--- src/rtl/program_sequencer.sv ---
// rtl/program_sequencer.sv - fetch/execute controller driving the program ROM, ALU handshake and datapath strobes
module program_sequencer #(
  parameter int ADDR_W      = 8,
  parameter int ALU_TIMEOUT = 16,
  parameter int MAX_STEPS   = 255
) (
  input  logic              clk,
  input  logic              rst_n,
  input  logic              start,
  input  logic [1:0]        prog_sel,
  output logic [1:0]        prog,
  output logic [ADDR_W-1:0] address,
  input  logic [7:0]        instruction,
  output logic [3:0]        alu_op,
  output logic              alu_start,
  input  logic              alu_done,
  output logic [1:0]        reg_a,
  output logic [1:0]        reg_b,
  output logic              lda_en,
  output logic              ldb_en,
  output logic              push_en,
  output logic              out_en,
  output logic              busy,
  output logic              done,
  output logic              error,
  output logic [7:0]        step_count
);

  typedef enum logic [2:0] {
    S_IDLE,
    S_FETCH,
    S_EXEC,
    S_ALU_WAIT,
    S_DONE,
    S_HALT_ERR
  } state_e;

  localparam int                WCNT_W     = $clog2(ALU_TIMEOUT + 1);
  localparam logic [WCNT_W-1:0] WAIT_LAST  = WCNT_W'(ALU_TIMEOUT - 1);
  localparam logic [8:0]        STEP_LIMIT = 9'(MAX_STEPS);

  state_e              state_q, state_d;
  logic [ADDR_W-1:0]   address_q, address_d;
  logic [1:0]          prog_q, prog_d;
  logic [7:0]          ir_q, ir_d;
  logic [7:0]          step_q, step_d;
  logic [3:0]          alu_op_q, alu_op_d;
  logic [WCNT_W-1:0]   wait_q, wait_d;
  logic                error_q, error_d;
  logic                done_q, done_d;
  logic                alu_start_q, alu_start_d;
  logic                lda_q, lda_d;
  logic                ldb_q, ldb_d;
  logic                push_q, push_d;
  logic                out_q, out_d;
  logic                step_at_max;
  logic                can_advance;

  function automatic logic is_alu_op(input logic [3:0] op);
    return !op[3] || (op[3:1] == 3'b110);
  endfunction

  assign step_at_max = ({1'b0, step_q} >= STEP_LIMIT);
  assign can_advance = !(&address_q) && !step_at_max;

  always_ff @(posedge clk or negedge rst_n) begin
    if (!rst_n) begin
      state_q     <= S_IDLE;
      address_q   <= '0;
      prog_q      <= '0;
      ir_q        <= '0;
      step_q      <= '0;
      alu_op_q    <= '0;
      wait_q      <= '0;
      error_q     <= 1'b0;
      done_q      <= 1'b0;
      alu_start_q <= 1'b0;
      lda_q       <= 1'b0;
      ldb_q       <= 1'b0;
      push_q      <= 1'b0;
      out_q       <= 1'b0;
    end else begin
      state_q     <= state_d;
      address_q   <= address_d;
      prog_q      <= prog_d;
      ir_q        <= ir_d;
      step_q      <= step_d;
      alu_op_q    <= alu_op_d;
      wait_q      <= wait_d;
      error_q     <= error_d;
      done_q      <= done_d;
      alu_start_q <= alu_start_d;
      lda_q       <= lda_d;
      ldb_q       <= ldb_d;
      push_q      <= push_d;
      out_q       <= out_d;
    end
  end

  always_comb begin
    state_d     = state_q;
    address_d   = address_q;
    prog_d      = prog_q;
    ir_d        = ir_q;
    step_d      = step_q;
    alu_op_d    = alu_op_q;
    wait_d      = wait_q;
    error_d     = error_q;
    done_d      = 1'b0;
    alu_start_d = 1'b0;
    lda_d       = 1'b0;
    ldb_d       = 1'b0;
    push_d      = 1'b0;
    out_d       = 1'b0;

    case (state_q)
      S_IDLE, S_HALT_ERR: begin
        if (start) begin
          prog_d    = prog_sel;
          address_d = '0;
          step_d    = '0;
          error_d   = 1'b0;
          state_d   = S_FETCH;
        end
      end
      // Strobes are decoded from the ROM word here so they are registered and land in EXEC.
      S_FETCH: begin
        ir_d    = instruction;
        wait_d  = '0;
        state_d = S_EXEC;
        if (is_alu_op(instruction[7:4])) begin
          alu_start_d = 1'b1;
          alu_op_d    = instruction[7:4];
        end
        case (instruction[7:4])
          4'b1000: push_d = 1'b1;
          4'b1001: lda_d  = 1'b1;
          4'b1010: ldb_d  = 1'b1;
          4'b1011: out_d  = 1'b1;
          default: ;
        endcase
      end
      S_EXEC: begin
        if (is_alu_op(ir_q[7:4])) begin
          state_d = S_ALU_WAIT;
        end else if (ir_q[7:4] == 4'b1011) begin
          if (step_at_max) begin
            error_d = 1'b1;
            state_d = S_HALT_ERR;
          end else begin
            step_d  = step_q + 8'd1;
            done_d  = 1'b1;
            state_d = S_DONE;
          end
        end else if (ir_q[7:6] == 2'b10) begin
          if (can_advance) begin
            address_d = address_q + 1'b1;
            step_d    = step_q + 8'd1;
            state_d   = S_FETCH;
          end else begin
            error_d = 1'b1;
            state_d = S_HALT_ERR;
          end
        end else begin
          error_d = 1'b1;
          state_d = S_HALT_ERR;
        end
      end
      S_ALU_WAIT: begin
        if (alu_done) begin
          if (can_advance) begin
            address_d = address_q + 1'b1;
            step_d    = step_q + 8'd1;
            state_d   = S_FETCH;
          end else begin
            error_d = 1'b1;
            state_d = S_HALT_ERR;
          end
        end else if (wait_q == WAIT_LAST) begin
          error_d = 1'b1;
          state_d = S_HALT_ERR;
        end else begin
          wait_d = wait_q + 1'b1;
        end
      end
      S_DONE: begin
        state_d = S_IDLE;
      end
      default: begin
        state_d = S_IDLE;
      end
    endcase
  end

  assign prog       = prog_q;
  assign address    = address_q;
  assign alu_op     = alu_op_q;
  assign alu_start  = alu_start_q;
  assign reg_a      = ir_q[3:2];
  assign reg_b      = ir_q[1:0];
  assign lda_en     = lda_q;
  assign ldb_en     = ldb_q;
  assign push_en    = push_q;
  assign out_en     = out_q;
  assign busy       = (state_q != S_IDLE);
  assign done       = done_q;
  assign error      = error_q;
  assign step_count = step_q;

endmodule
--- config.mk ---
export PLATFORM = asap7
export DESIGN_NAME = program_sequencer
export DESIGN_NICKNAME = d
export VERILOG_FILES = /design/src/rtl/program_sequencer.sv
export SDC_FILE = /design/constraint.sdc
export NUM_CORES = 1
export LEC_CHECK = 0
export ABC_AREA = 1
export BUFFER_PORTS_ARGS = -buffer_cell BUFx2_ASAP7_75t_R
export CORE_AREA = 1 1 10.1 10.3
export CORNER = WC
export DETAILED_ROUTE_END_ITERATION = 10
export DIE_AREA = 0 0 11.1 11.3
export PLACE_DENSITY = 0.76
export SYNTH_ARGS = -nofsm -noshare
export SYNTH_HDL_FRONTEND = slang
export SYNTH_SLANG_ARGS = --single-unit
--- constraint.sdc ---
# times in ps, capacitances in fF
create_clock -name clk -period 476 [get_ports clk]
set_clock_uncertainty 10 [all_clocks]
set_input_delay 47.6 -clock clk [delete_from_list [all_inputs] [get_ports clk]]
set_output_delay 47.6 -clock clk [all_outputs]
set_load 2 [all_outputs]
==> Word-level counts from Yosys, hierarchy flattened <==
Cells that the tools add are included.
{ "totals": {"wordCells": 111, "ff_bits": 45} }
{ "op_classes": {"add_sub_neg": 3, "eq_ne": 24, "mux": 49, "magnitude_cmp": 1, "n_reduce_logical": 20} }
{ "ops": {"columns": ["cell", "count"], "rows": [
  ["two-way mux 8 bit", 12],
  ["one-hot mux 8 bit (3 select lines)", 2],
  ["two-way mux 1 bit", 23],
  ["two-way mux 3 bit", 7],
  ["equality test 4 bit, second input constant", 5],
  ["adder 8 x 1 -> 8 bit, second input constant", 2],
  ["!= test 2 bit, second input constant", 7],
  ["!= test 3 bit, second input constant", 4],
  ["one-hot mux 3 bit (4 select lines)", 1],
  ["AND reduction 6 bit", 2],
  ["two-way mux 5 bit", 2],
  ["one-hot mux 5 bit (2 select lines)", 1],
  ["equality test 3 bit, second input constant", 3],
  [">= comparator 8 bit, second input constant", 1],
  ["AND reduction 8 bit", 1],
  ["equality test 3 x 2 -> 1 bit, second input constant", 2],
  ["AND reduction 2 bit", 3],
  ["nonzero test 3 bit", 2],
  ["adder 5 x 1 -> 5 bit, second input constant", 1],
  ["equality test 5 x 4 -> 1 bit, second input constant", 1],
  ["AND reduction 5 bit", 1],
  ["zero test 1 bit", 4],
  ["equality test 3 x 1 -> 1 bit, second input constant", 1],
  ["zero test 3 bit", 1],
  ["other kinds (7)", 8]
]} }

==> Longest topological paths before layout <==
Gate-level depths: netlist of the first run.
{ "depth": {"word_depth": 8, "ltp_mapped": 10} }

==> Worst setup path after synthesis of the first run <==
OpenSTA, ideal clock, no wires.
{ "synth_path": {"path_type": "flip-flop to flip-flop", "start": "register state_q[1]", "end": "register step_q[4] (netlist: step_count[4])", "setup_time_ps": 38.1, "stages_incl_launch_ff": 11, "path_slack_ps": 13.2, "path_buffers": 1, "arrival_ps": 414.6, "cell_sequence": "DFFASRHQNx1 INVx4 NAND2x2 BUFx12f NOR2x2 NAND2x2 OAI21x1 NOR2x2 INVx6 NOR2x1 AOI21x1"} }
{ "synth_between": {"elab_chain_cells": 4, "word_cells_on_any_way": 13} }
{ "synth_rtl": {"columns": ["item", "line_no", "rtl"], "rows": [
  ["from (decl)", "42", "state_e state_q, state_d;"],
  ["from (signal assigned)", "83", "state_q <= state_d;"],
  ["equality test 3 bit or zero test 3 bit (tied branches)", "116", "case (state_q)"],
  ["OR reduction 2 bit", "116", null],
  ["!= test 2 bit (no line) or nonzero test 3 bit (tied branches)", null, null],
  ["AND reduction 6 bit (no line)", null, null],
  ["to (signal assigned)", "87", "step_q <= step_d;"],
  ["to (decl)", "46", "logic [7:0] step_q, step_d;"]
]} }
Parallel ways exist; a longest one is shown, timed or not.
A chain may end at the register's enable or synchronous reset.

==> Final worst setup path of the first run <==
{ "layout_path": {"start": "register step_q[1] (netlist: step_count[1])", "end": "register step_q[2] (netlist: step_count[2])"} }
{ "layout_between": {"elab_chain_cells": 8, "word_cells_on_any_way": 13} }
{ "layout_rtl": {"columns": ["item", "line_no", "rtl"], "rows": [
  [">= comparator 8 bit", "63", "assign step_at_max = ({1'b0, step_q} >= STEP_LIMIT);"],
  ["zero test 1 bit", "64", "assign can_advance = !(&address_q) && !step_at_max;"],
  ["logical AND 1 bit", "64", null],
  ["two-way mux 8 bit", "156, 171", null],
  ["two-way mux 8 bit", "155", "end else if (ir_q[7:6] == 2'b10) begin"],
  ["two-way mux 8 bit", "146", "end else if (ir_q[7:4] == 4'b1011) begin"],
  ["two-way mux 8 bit", "144", "if (is_alu_op(ir_q[7:4])) begin"],
  ["one-hot mux 8 bit (3 select lines)", "116", null]
]} }
Parallel ways exist; a longest one is shown, timed or not. The select of a mux whose other input is x is not followed.

==> results of run 1 <==
## through the flow
stage          instances  worst slack (ps)  util (%)  instance area, um^2   power, W
2_1_floorplan        356             13.24         -                43.20  0.0003502
3_3_place_gp         480             26.37     58.79                48.96  0.0003859
3_5_place_dp         480             23.15     58.79                48.96  0.0003897
4_1_cts              511             15.36     61.64                51.34  0.0004365
5_1_grt              514           0.03442     62.01                51.64  0.0004580
6_report             514             17.26     62.01                51.64  0.0004385
## synthesized netlist by cell type
library cell  instances
AND2x2                5
AND2x4                1
AND3x1                4
AND4x1                2
AND5x1                2
AO21x1               21
AOI21x1              17
AOI22x1               1
BUFx12f               1
BUFx2                 6
BUFx3                 1
BUFx4f                1
BUFx6f                1
DFFASRHQNx1          45
INVx1                60
INVx2                 1
INVx3                 1
INVx4                 2
INVx6                 1
NAND2x1              27
NAND2x2               3
NAND3x1               8
NOR2x1               40
NOR2x2                5
NOR3x1                3
OA21x2                9
OA22x2                1
OAI21x1              31
OR2x2                 1
OR3x1                 5
OR4x1                 1
TIEHIx1               1
XOR2x2                4
## metal layers
metal	vias to the layer above	global-route usage, %	share of wire (%)
M7	-	0	0
M6	0	0	0
M5	0	2.218	4.0
M4	30	2.131	8.5
M3	140	16.66	52
M2	1633	16.05	35
M1	1194	-	-
## registers in the layout, summed over array words and instances (netlist names)
register,cells
address,8
ir_q,8
step_count,8
wait_q,5
alu_op,4
state_q,3
prog,2
alu_start,1
done,1
error,1
lda_en,1
ldb_en,1
out_en,1
push_en,1
## cell usage in the layout (no fill, tap or decap)
master,synthesis,final
BUFx6f,1,1
AND2x2,5,5
AND3x1,4,4
OR3x1,5,5
OA22x2,1,1
DFFASRHQNx1,45,45
XOR2x2,4,4
OAI21x1,31,31
NOR3x1,3,3
BUFx3,1,2
BUFx8,0,1
AOI21x1,17,17
NOR2x1,40,40
AND4x1,2,2
TIEHIx1,1,45
INVx4,2,3
NOR2x2,5,5
BUFx2,6,94
NAND2x2,3,3
NAND3x1,8,8
AO21x1,21,21
INVx3,1,2
OA21x2,9,9
AND5x1,2,2
NAND2x1,27,27
OR4x1,1,1
INVx2,1,1
INVx1,60,60
AND2x4,1,1
INVx6,1,1
AOI22x1,1,1
OR2x2,1,1
## kinds of logic (layout without fill, tap and decap cells)
| logic type | Yosys count | in the layout |
|---|---|---|
| and+or+nand+nor | 107 | 107 |
| AOI/OAI and AO/OA | 80 | 80 |
| buffers and inverters | 75 | 165 |
| DFF | 45 | 45 |
| xor gates and xnor gates | 4 | 4 |
| other | 1 | 45 |
## final timing paths
check / slack, ps / from / cells past startpoint / to
max in group asynchronous: 377 / rst_n / 4 / ir_q[4]$_DFFE_PN0P_
hold reg to reg: 80 / step_count[3]$_DFFE_PN0P_ / 1 / step_count[3]$_DFFE_PN0P_
setup / recovery: 17 / step_count[1]$_DFFE_PN0P_ / 9 / step_count[2]$_DFFE_PN0P_
setup reg to reg: 17 / step_count[1]$_DFFE_PN0P_ / 9 / step_count[2]$_DFFE_PN0P_
min in group asynchronous: 21 / rst_n / 4 / address[1]$_DFFE_PN0P_
hold / removal: 10 / instruction[7] / 3 / lda_en$_DFF_PN0_
## layout make-up
type                            instances  area (um^2)
Tap cell                               68        1.983
Multi-Input combinational cell        191        20.08
Timing Repair Buffer                   92        6.809
Tie cell                               45        1.968
Sequential cell                        45        17.06
Clock inverter                          2       0.1604
Inverter                               65        3.047
Fill cell                             458        31.64
Clock buffer                            6       0.5395
## worst max-delay path, delay by kind of cell (launching register included)
family | cells | cell delay [ps]
DFF | 1 | 124
and+or+nand+nor | 5 | 197
buffers and inverters | 2 | 53
AOI/OAI and AO/OA | 2 | 46
## report_power, final
| group | leakage (nW) | switching [W] | internal [W] |
|---|---|---|---|
| combinational | 410 | 0.000167 | 0.000105 |
| clock | 10.5 | 0.0000290 | 0.0000157 |
| sequential | 93.9 | 0.0000163 | 0.000105 |
## timing repair
item | CTS | global route
setup buffers | 0 | 2
hold buffers | 23 | 1
hold endpoints to repair | 36 | 1
resized for setup | 0 | 0
endpoints found under the setup margin | 0 | 3
==> results.toml, run 1 <==
[outcome]
status = "completed"

[timing]
setup_tns_ps = 0
min_period_ps = 458.7
fmax_ghz = 2.180
worst_pin_slew_ps = 143.6
finalCritPeriodShare_pct = 96.37
rsz0062_at_grt = "no"
setup_viol_count_final = 0
drv_slew = 0
hold_viol_final = 0
max_slew_margin_pct = 55.13
hold_ws_ps = 10.01

[routing]
final_antenna_net_count = 0
drtPass1Iterations = 5
finalWirelength_um = 742
wl_m3_um = 385
drc_errors = 0
wl_m4_um = 63
wl_per_cell_um = 1.444
viasPerCell = 5.831
vias = 2997
wl_m2_um = 261
drt_first_iter_violations = 36

[synthesis]
synth.area.top_cells = "DFFASRHQNx1, OAI21x1, NOR2x1"
synth_compound_area_share_pct = 20.95
synth_top_area_share_pct = 41.33
synth_comb_area_leader = "simple AND/OR/NAND/NOR gates"
synth-seq-area-share_pct = 41.33
yosys.area_share.adder_pct = 0
ys_warn_count = 1
synthSimpleGateAreaFrac_pct = 26.14
avgSynthCellArea_um2 = 0.1323
synth_area_leader_cell = "DFFASRHQNx1"
synth_seq_cells = 45
yosysUniqueCellTypes = 33
synthXorXnorAreaFrac_pct = 1.554
synth_area_um2 = 41.28
synth_cells = 312

[grt]
grt_usage_pct = 7.631
grt_pass1_wl_um = 1260
grt_pass1_vias = 2887
overflow = 0
grt_max_degree = 25

[power_and_ir_drop]
ir_drop_v = 0.002793
p_per_area_nw_per_um2 = 8490
p_leak_nw = 514.7

[die]
ios = 48
dieHeight_um = 11.30
die_x_um = 11.10
dieArea_um2 = 125.4
initial_utilization_pct = 49.56
num_rows = 34
core-area_um2 = 83.28

[placement]
io_buffers = 47
dp_hpwl_um = 571
gp_congestion = 0.5420

[clock_network]
clk_pin_slew_ps = 66
cts_tree = "built"
cts.sinks = 45
clk_path_buf_depth = 2
htree_levels = 2
root_buffer = "BUFx2"
clock_latency_ps = 84
numCtsBuffers = 5

[worst_setup_path]
worst-path-max-fanout = 9
crit_path_end_kind = "flop"
cpPeakStageDelay_ps = 124
worstPathArrival_ps = 507
path_cells = "NOR2x1 > NAND2x1 > NOR2x2 > INVx1 > OAI21x1 > NOR2x2 > INVx6 > NOR2x1 > AOI21x1"
crit_type = "reg -> reg"
startpoint_type = "flop"
required_ps = 524
slowest_stage = "DFFASRHQNx1"

[layout]
diodes = 0
synthToLayoutAreaGrowth_pct = 25.11
drive_gt1_share_pct = 30.04
fin_nets = 459

[job]
cap_violations = 0

[min_path]
hp-class = "in -> reg"
Note: power is estimated with default switching activity, not from simulation.
==> run 2, diff against run 1 <==
- clock period: 476 -> 382 ps (I/O delays scaled with it)
==> run 2 against run 1 <==
Net effect: the flow now finishes with violations (setup timing); sequential share of layout area fell by 3.9 points; worst hold slack got worse by 4.7 ps; core utilization up 8.4 points; cell count grew 12%; design area rose by 14%; global-route usage rose by 0.88 points; routed wire length increased by 9.4%; critical path type unchanged; critical endpoint is now address[6]$_DFFE_PN0P_; largest cell class unchanged; largest power group unchanged.
==> results.toml, run 2 (synthesis results as in run 1) <==
[outcome]
status = "finished with violations"
violations = "setup timing"

[timing]
finalCritPeriodShare_pct = 114.6
min_period_ps = 438.0
rsz0062_at_grt = "yes"
hold_ws_ps = 5.356
setup_viol_count_final = 43
drv_slew = 0
fmax_ghz = 2.283
max_slew_margin_pct = 54.75
fin_ws_ps = -55.96
setup_tns_ps = -1382
worst_pin_slew_ps = 144.8
hold_viol_final = 0

[min_path]
hp-class = "in -> reg"
hold_depth = 5

[grt]
grt_usage_pct = 8.507
overflow = 0
grt_pass1_vias = 3246
grt_pass1_wl_um = 1393
grt_max_degree = 25

[clock_network]
clk_path_buf_depth = 2
cts.sinks = 45
clock_latency_ps = 86
cts_tree = "built"
clk_pin_slew_ps = 66
htree_levels = 2
numCtsBuffers = 5
root_buffer = "BUFx2"

[worst_setup_path]
startpoint_type = "flop"
worstPathArrival_ps = 487
crit_type = "reg -> reg"
required_ps = 431
crit_path_end_kind = "flop"
worst-path-max-fanout = 8
crit_cells = 9
slowest_stage = "DFFASRHQNx1"
crit_buf_inv = 2
cpPeakStageDelay_ps = 131
path_cells = "BUFx6f > NAND2x2 > NOR2x1 > OAI21x1 > BUFx2 > AND2x4 > NAND2x2 > OR2x6 > OAI21x1"
critPathTopFamily = "simple AND/OR/NAND/NOR gates"
rr_worst_depth = 9

[routing]
viasPerCell = 5.656
drtPass1Iterations = 2
drt_first_iter_violations = 57
vias = 3269
final_antenna_net_count = 0
drc_errors = 0
wl_per_cell_um = 1.405
finalWirelength_um = 812

[power_and_ir_drop]
p_leak_nw = 668.7
p_per_area_nw_per_um2 = 11390
ir_drop_v = 0.004290

[die]
core-area_um2 = 83.28
die_x_um = 11.10
dieHeight_um = 11.30
initial_utilization_pct = 49.56
dieArea_um2 = 125.4
num_rows = 34
ios = 48

[layout]
diodes = 0
fin_nets = 523
final_cell_mix = "BUFx2, INVx1, DFFASRHQNx1, TIEHIx1, NOR2x1"
final_common_cell = "BUFx2"
drive_gt1_share_pct = 42.75
synthToLayoutAreaGrowth_pct = 42.03
final_area_um2 = 58.63

[placement]
dp_hpwl_um = 596.2
postPlaceCellArea_um2 = 52.88
gp_congestion = 0.5247
io_buffers = 47

[job]
cap_violations = 0
==> run 2: cell types whose count changed in the layout (fill, tap and decap cells not counted), sizes merged <==
cell / delta
BUF: +63
NOR2: +1
==> run 2: path summary, 6_finish.rpt <==
check	slack (ps)	from	end
min in group asynchronous	11	rst_n	address[6]$_DFFE_PN0P_
hold reg to reg	84	error$_DFFE_PN0P_	error$_DFFE_PN0P_
max in group asynchronous	286	rst_n	wait_q[1]$_DFFE_PN0P_
setup / recovery	-56	state_q[2]$_DFFE_PN0P_	address[6]$_DFFE_PN0P_
setup reg to reg	-56	state_q[2]$_DFFE_PN0P_	address[6]$_DFFE_PN0P_
hold / removal	5	start	error$_DFFE_PN0P_
==> run 2: repair_timing <==
item,4_1_cts,5_1_grt
hold buffers,23,0
pin swaps,13,19
endpoints found under the hold margin,36,0
gates cloned,1,0
gates resized for setup,37,11
setup endpoints to repair,42,45
setup buffers,10,11
==> run 2: final cells by class <==
class	instances	area, um^2
Tie cell	45	1.968
Inverter	65	3.164
Sequential cell	45	17.06
Clock inverter	2	0.2041
Fill cell	460	24.65
Timing Repair Buffer	155	12.48
Tap cell	68	1.983
Multi-Input combinational cell	192	21.20
Clock buffer	6	0.5686
==> run 2: where the power goes <==
group | total, W | internal (W) | switching (W)
clock network | 0.0000604 | 0.0000221 | 0.0000382
registers | 0.000152 | 0.000131 | 0.0000209
logic | 0.000456 | 0.000210 | 0.000246
total | 0.000668 | 0.000362 | 0.000305
==> run 2: metal layers <==
| metal | GRT usage [%] | routed length [um] |
|---|---|---|
| M2 | 17.49 | 283 |
| M3 | 19.00 | 435 |
| M4 | 2.131 | 63 |
| M5 | 2.594 | 30 |
| M6 | 0 | 0 |
| M7 | 0 | 0 |
==> run 2: worst register-to-register path, stage delays in order, from the launching register on <==
cell and delay (ps):
DFFASRHQNx1 131, BUFx6f 44, NAND2x2 20, NOR2x1 21, OAI21x1 31, BUFx2 40, AND2x4 30, NAND2x2 14
OR2x6 50, OAI21x1 23
==> run 2: stage by stage <==
step,power [W],worst slack (ps),util [%],std cells
final,0.0006679,-55.96,70.40,578
after CTS,0.0006394,-54.76,69.10,568
after floorplan,0.0004425,-76.35,-,356
after global routing,0.0006959,-69.90,70.40,578
after global placement,0.0005180,-45.71,63.50,527
after detailed placement,0.0005235,-52.32,63.50,527
==> run 3, diff against run 2 <==
- CELL_PAD_IN_SITES_DETAIL_PLACEMENT: default -> 0
- CELL_PAD_IN_SITES_GLOBAL_PLACEMENT: default -> 1
- CORE_AREA: 1 1 10.1 10.3 -> 1 1 11.2 11.4
- DIE_AREA: 0 0 11.1 11.3 -> 0 0 12.2 12.4
==> run 3 against run 2 <==
Net effect: the run still ends with setup timing unresolved; sequential power about the same; combinational power fell by 8.8%; fmax barely moved; worst hold slack improved by 6.1 ps; sequential cell count is the same; critical path depth did not move; critical path type unchanged.
==> results.toml, run 3 (synthesis results as in run 1) <==
[clock_network]
htree_levels = 2
numCtsBuffers = 5
clock_latency_ps = 85
cts_tree = "built"
clk_path_buf_depth = 2
clk_pin_slew_ps = 67
cts.sinks = 45
root_buffer = "BUFx2"

[timing]
rsz0062_at_grt = "yes"
fin_ws_ps = -56.03
fmax_ghz = 2.283
finalCritPeriodShare_pct = 114.7
hold_viol_final = 0
max_slew_margin_pct = 58.95
hold_ws_ps = 11.48
min_period_ps = 438.0
worst_pin_slew_ps = 131.4
setup_viol_count_final = 35
drv_slew = 0

[worst_setup_path]
worst-path-max-fanout = 5
worstPathArrival_ps = 486
slowest_stage = "DFFASRHQNx1"
path_cells = "INVx4 > NAND2x2 > NOR2x2 > NAND2x1 > OAI21x1 > NOR2x2 > BUFx3 > AOI21x1 > AOI21x1"
required_ps = 430
startpoint_type = "flop"
crit_type = "reg -> reg"
crit_buf_inv = 2
critPathTopFamily = "simple AND/OR/NAND/NOR gates"
cpPeakStageDelay_ps = 129
crit_path_end_kind = "flop"

[layout]
seq_area_um2 = 17.06
fin_nets = 520
drive_gt1_share_pct = 40.63
final_cell_mix = "BUFx2, INVx1, DFFASRHQNx1, TIEHIx1, NOR2x1"
num-fill-cells = 579
diodes = 0
multiInputGateArea_um2 = 20.76
final_cells = 583
final_common_cell = "BUFx2"
synthToLayoutAreaGrowth_pct = 40.02

[grt]
grt_max_degree = 27
grt_pass1_wl_um = 1349
grt_usage_pct = 6.733
grt_pass1_vias = 3119
overflow = 0

[die]
core-area_um2 = 104.2
ios = 48
dieArea_um2 = 151.3
dieHeight_um = 12.40
num_rows = 38
initial_utilization_pct = 39.63
die_x_um = 12.20

[power_and_ir_drop]
power_frac_comb_pct = 66.8
netSwitchingFraction_pct = 45.29
netSwitchingPower_w = 0.0002825
p_per_area_nw_per_um2 = 10790
pwr-share-clk_pct = 9.2
p_leak_nw = 646.5
ir_drop_v = 0.004128
p_seq_share_pct = 24.1
intPower_w = 0.0003407

[routing]
viasPerCell = 5.365
vias = 3128
drt_first_iter_violations = 43
final_antenna_net_count = 0
finalWirelength_um = 777
wl_m4_um = 49
wl_per_cell_um = 1.333
drc_errors = 0
wl_m3_um = 388
wl_m2_um = 317
drtPass1Iterations = 3

[placement]
gp_congestion = 0.5505
io_buffers = 47
dp_hpwl_um = 608.9
place_inst = 542
dp_slack_ps = -54.45

[outcome]
status = "finished with violations"
violations = "setup timing"

[min_path]
hp-class = "in -> reg"

[job]
cap_violations = 0
## run 3: stage by stage
stage          total power (W)  instance area (um^2)  utilization, %  setup TNS (ps)
6_report             0.0006238                 57.80           55.49           -1245
5_1_grt              0.0006549                 57.80           55.49           -1718
4_1_cts              0.0006199                 57.18           54.90           -1213
3_5_place_dp         0.0005299                 53.51           51.37           -1128
3_3_place_gp         0.0005264                 53.51           51.37          -945.3
2_1_floorplan        0.0004425                 43.40               -           -1349
## run 3: final timing paths
| check | startpoint | end | slack (ps) | cells after the start |
|---|---|---|---|---|
| min in group asynchronous | rst_n | step_count[4]$_DFFE_PN0P_ | 29 | 5 |
| hold reg to reg | error$_DFFE_PN0P_ | error$_DFFE_PN0P_ | 83 | 3 |
| hold / removal | instruction[5] | out_en$_DFF_PN0_ | 11 | 4 |
| setup reg to reg | state_q[1]$_DFFE_PN0P_ | step_count[2]$_DFFE_PN0P_ | -56 | 9 |
| max in group asynchronous | rst_n | state_q[2]$_DFFE_PN0P_ | 275 | 5 |
| setup / recovery | state_q[1]$_DFFE_PN0P_ | step_count[2]$_DFFE_PN0P_ | -56 | 9 |
## run 3: tightest hold or removal path, stage by stage
cell and delay [ps]:
BUFx2 23, BUFx2 26, BUFx2 30, AND4x1 25
## run 3: final cells by class
| cell class | instances | share of cell area (%) |
|---|---|---|
| Multi-Input combinational cell | 191 | 35.92 |
| Sequential cell | 45 | 29.52 |
| Timing Repair Buffer | 153 | 20.74 |
| Inverter | 65 | 5.348 |
| Tap cell | 76 | 3.835 |
| Tie cell | 45 | 3.406 |
| Clock buffer | 6 | 0.9839 |
| Clock inverter | 2 | 0.2523 |
## run 3: metal layers
layer	vias to the layer above	global-route usage (%)	share of wire, %
M7	-	0	0
M2	1681	14.92	41
M5	0	1.882	2.7
M4	24	2.053	6.3
M1	1315	-	-
M3	108	14.01	50
M6	0	0	0
## run 3: power by group through the flow
stage / Combinational (W) / Clock (W) / Sequential (W)
floorplan: 0.000286 / 0 / 0.000156
global placement: 0.000374 / 0 / 0.000152
detailed placement: 0.000377 / 0 / 0.000153
CTS: 0.000411 / 0.0000589 / 0.000150
global route: 0.000440 / 0.0000624 / 0.000152
finish: 0.000416 / 0.0000572 / 0.000150
## run 3: timing repair
action	CTS	global route
endpoints found under the setup margin	43	40
hold buffers	24	3
setup buffers	6	1
endpoints found under the hold margin	35	4
gates cloned	0	0
pin swaps	17	11
gates resized for setup	16	13
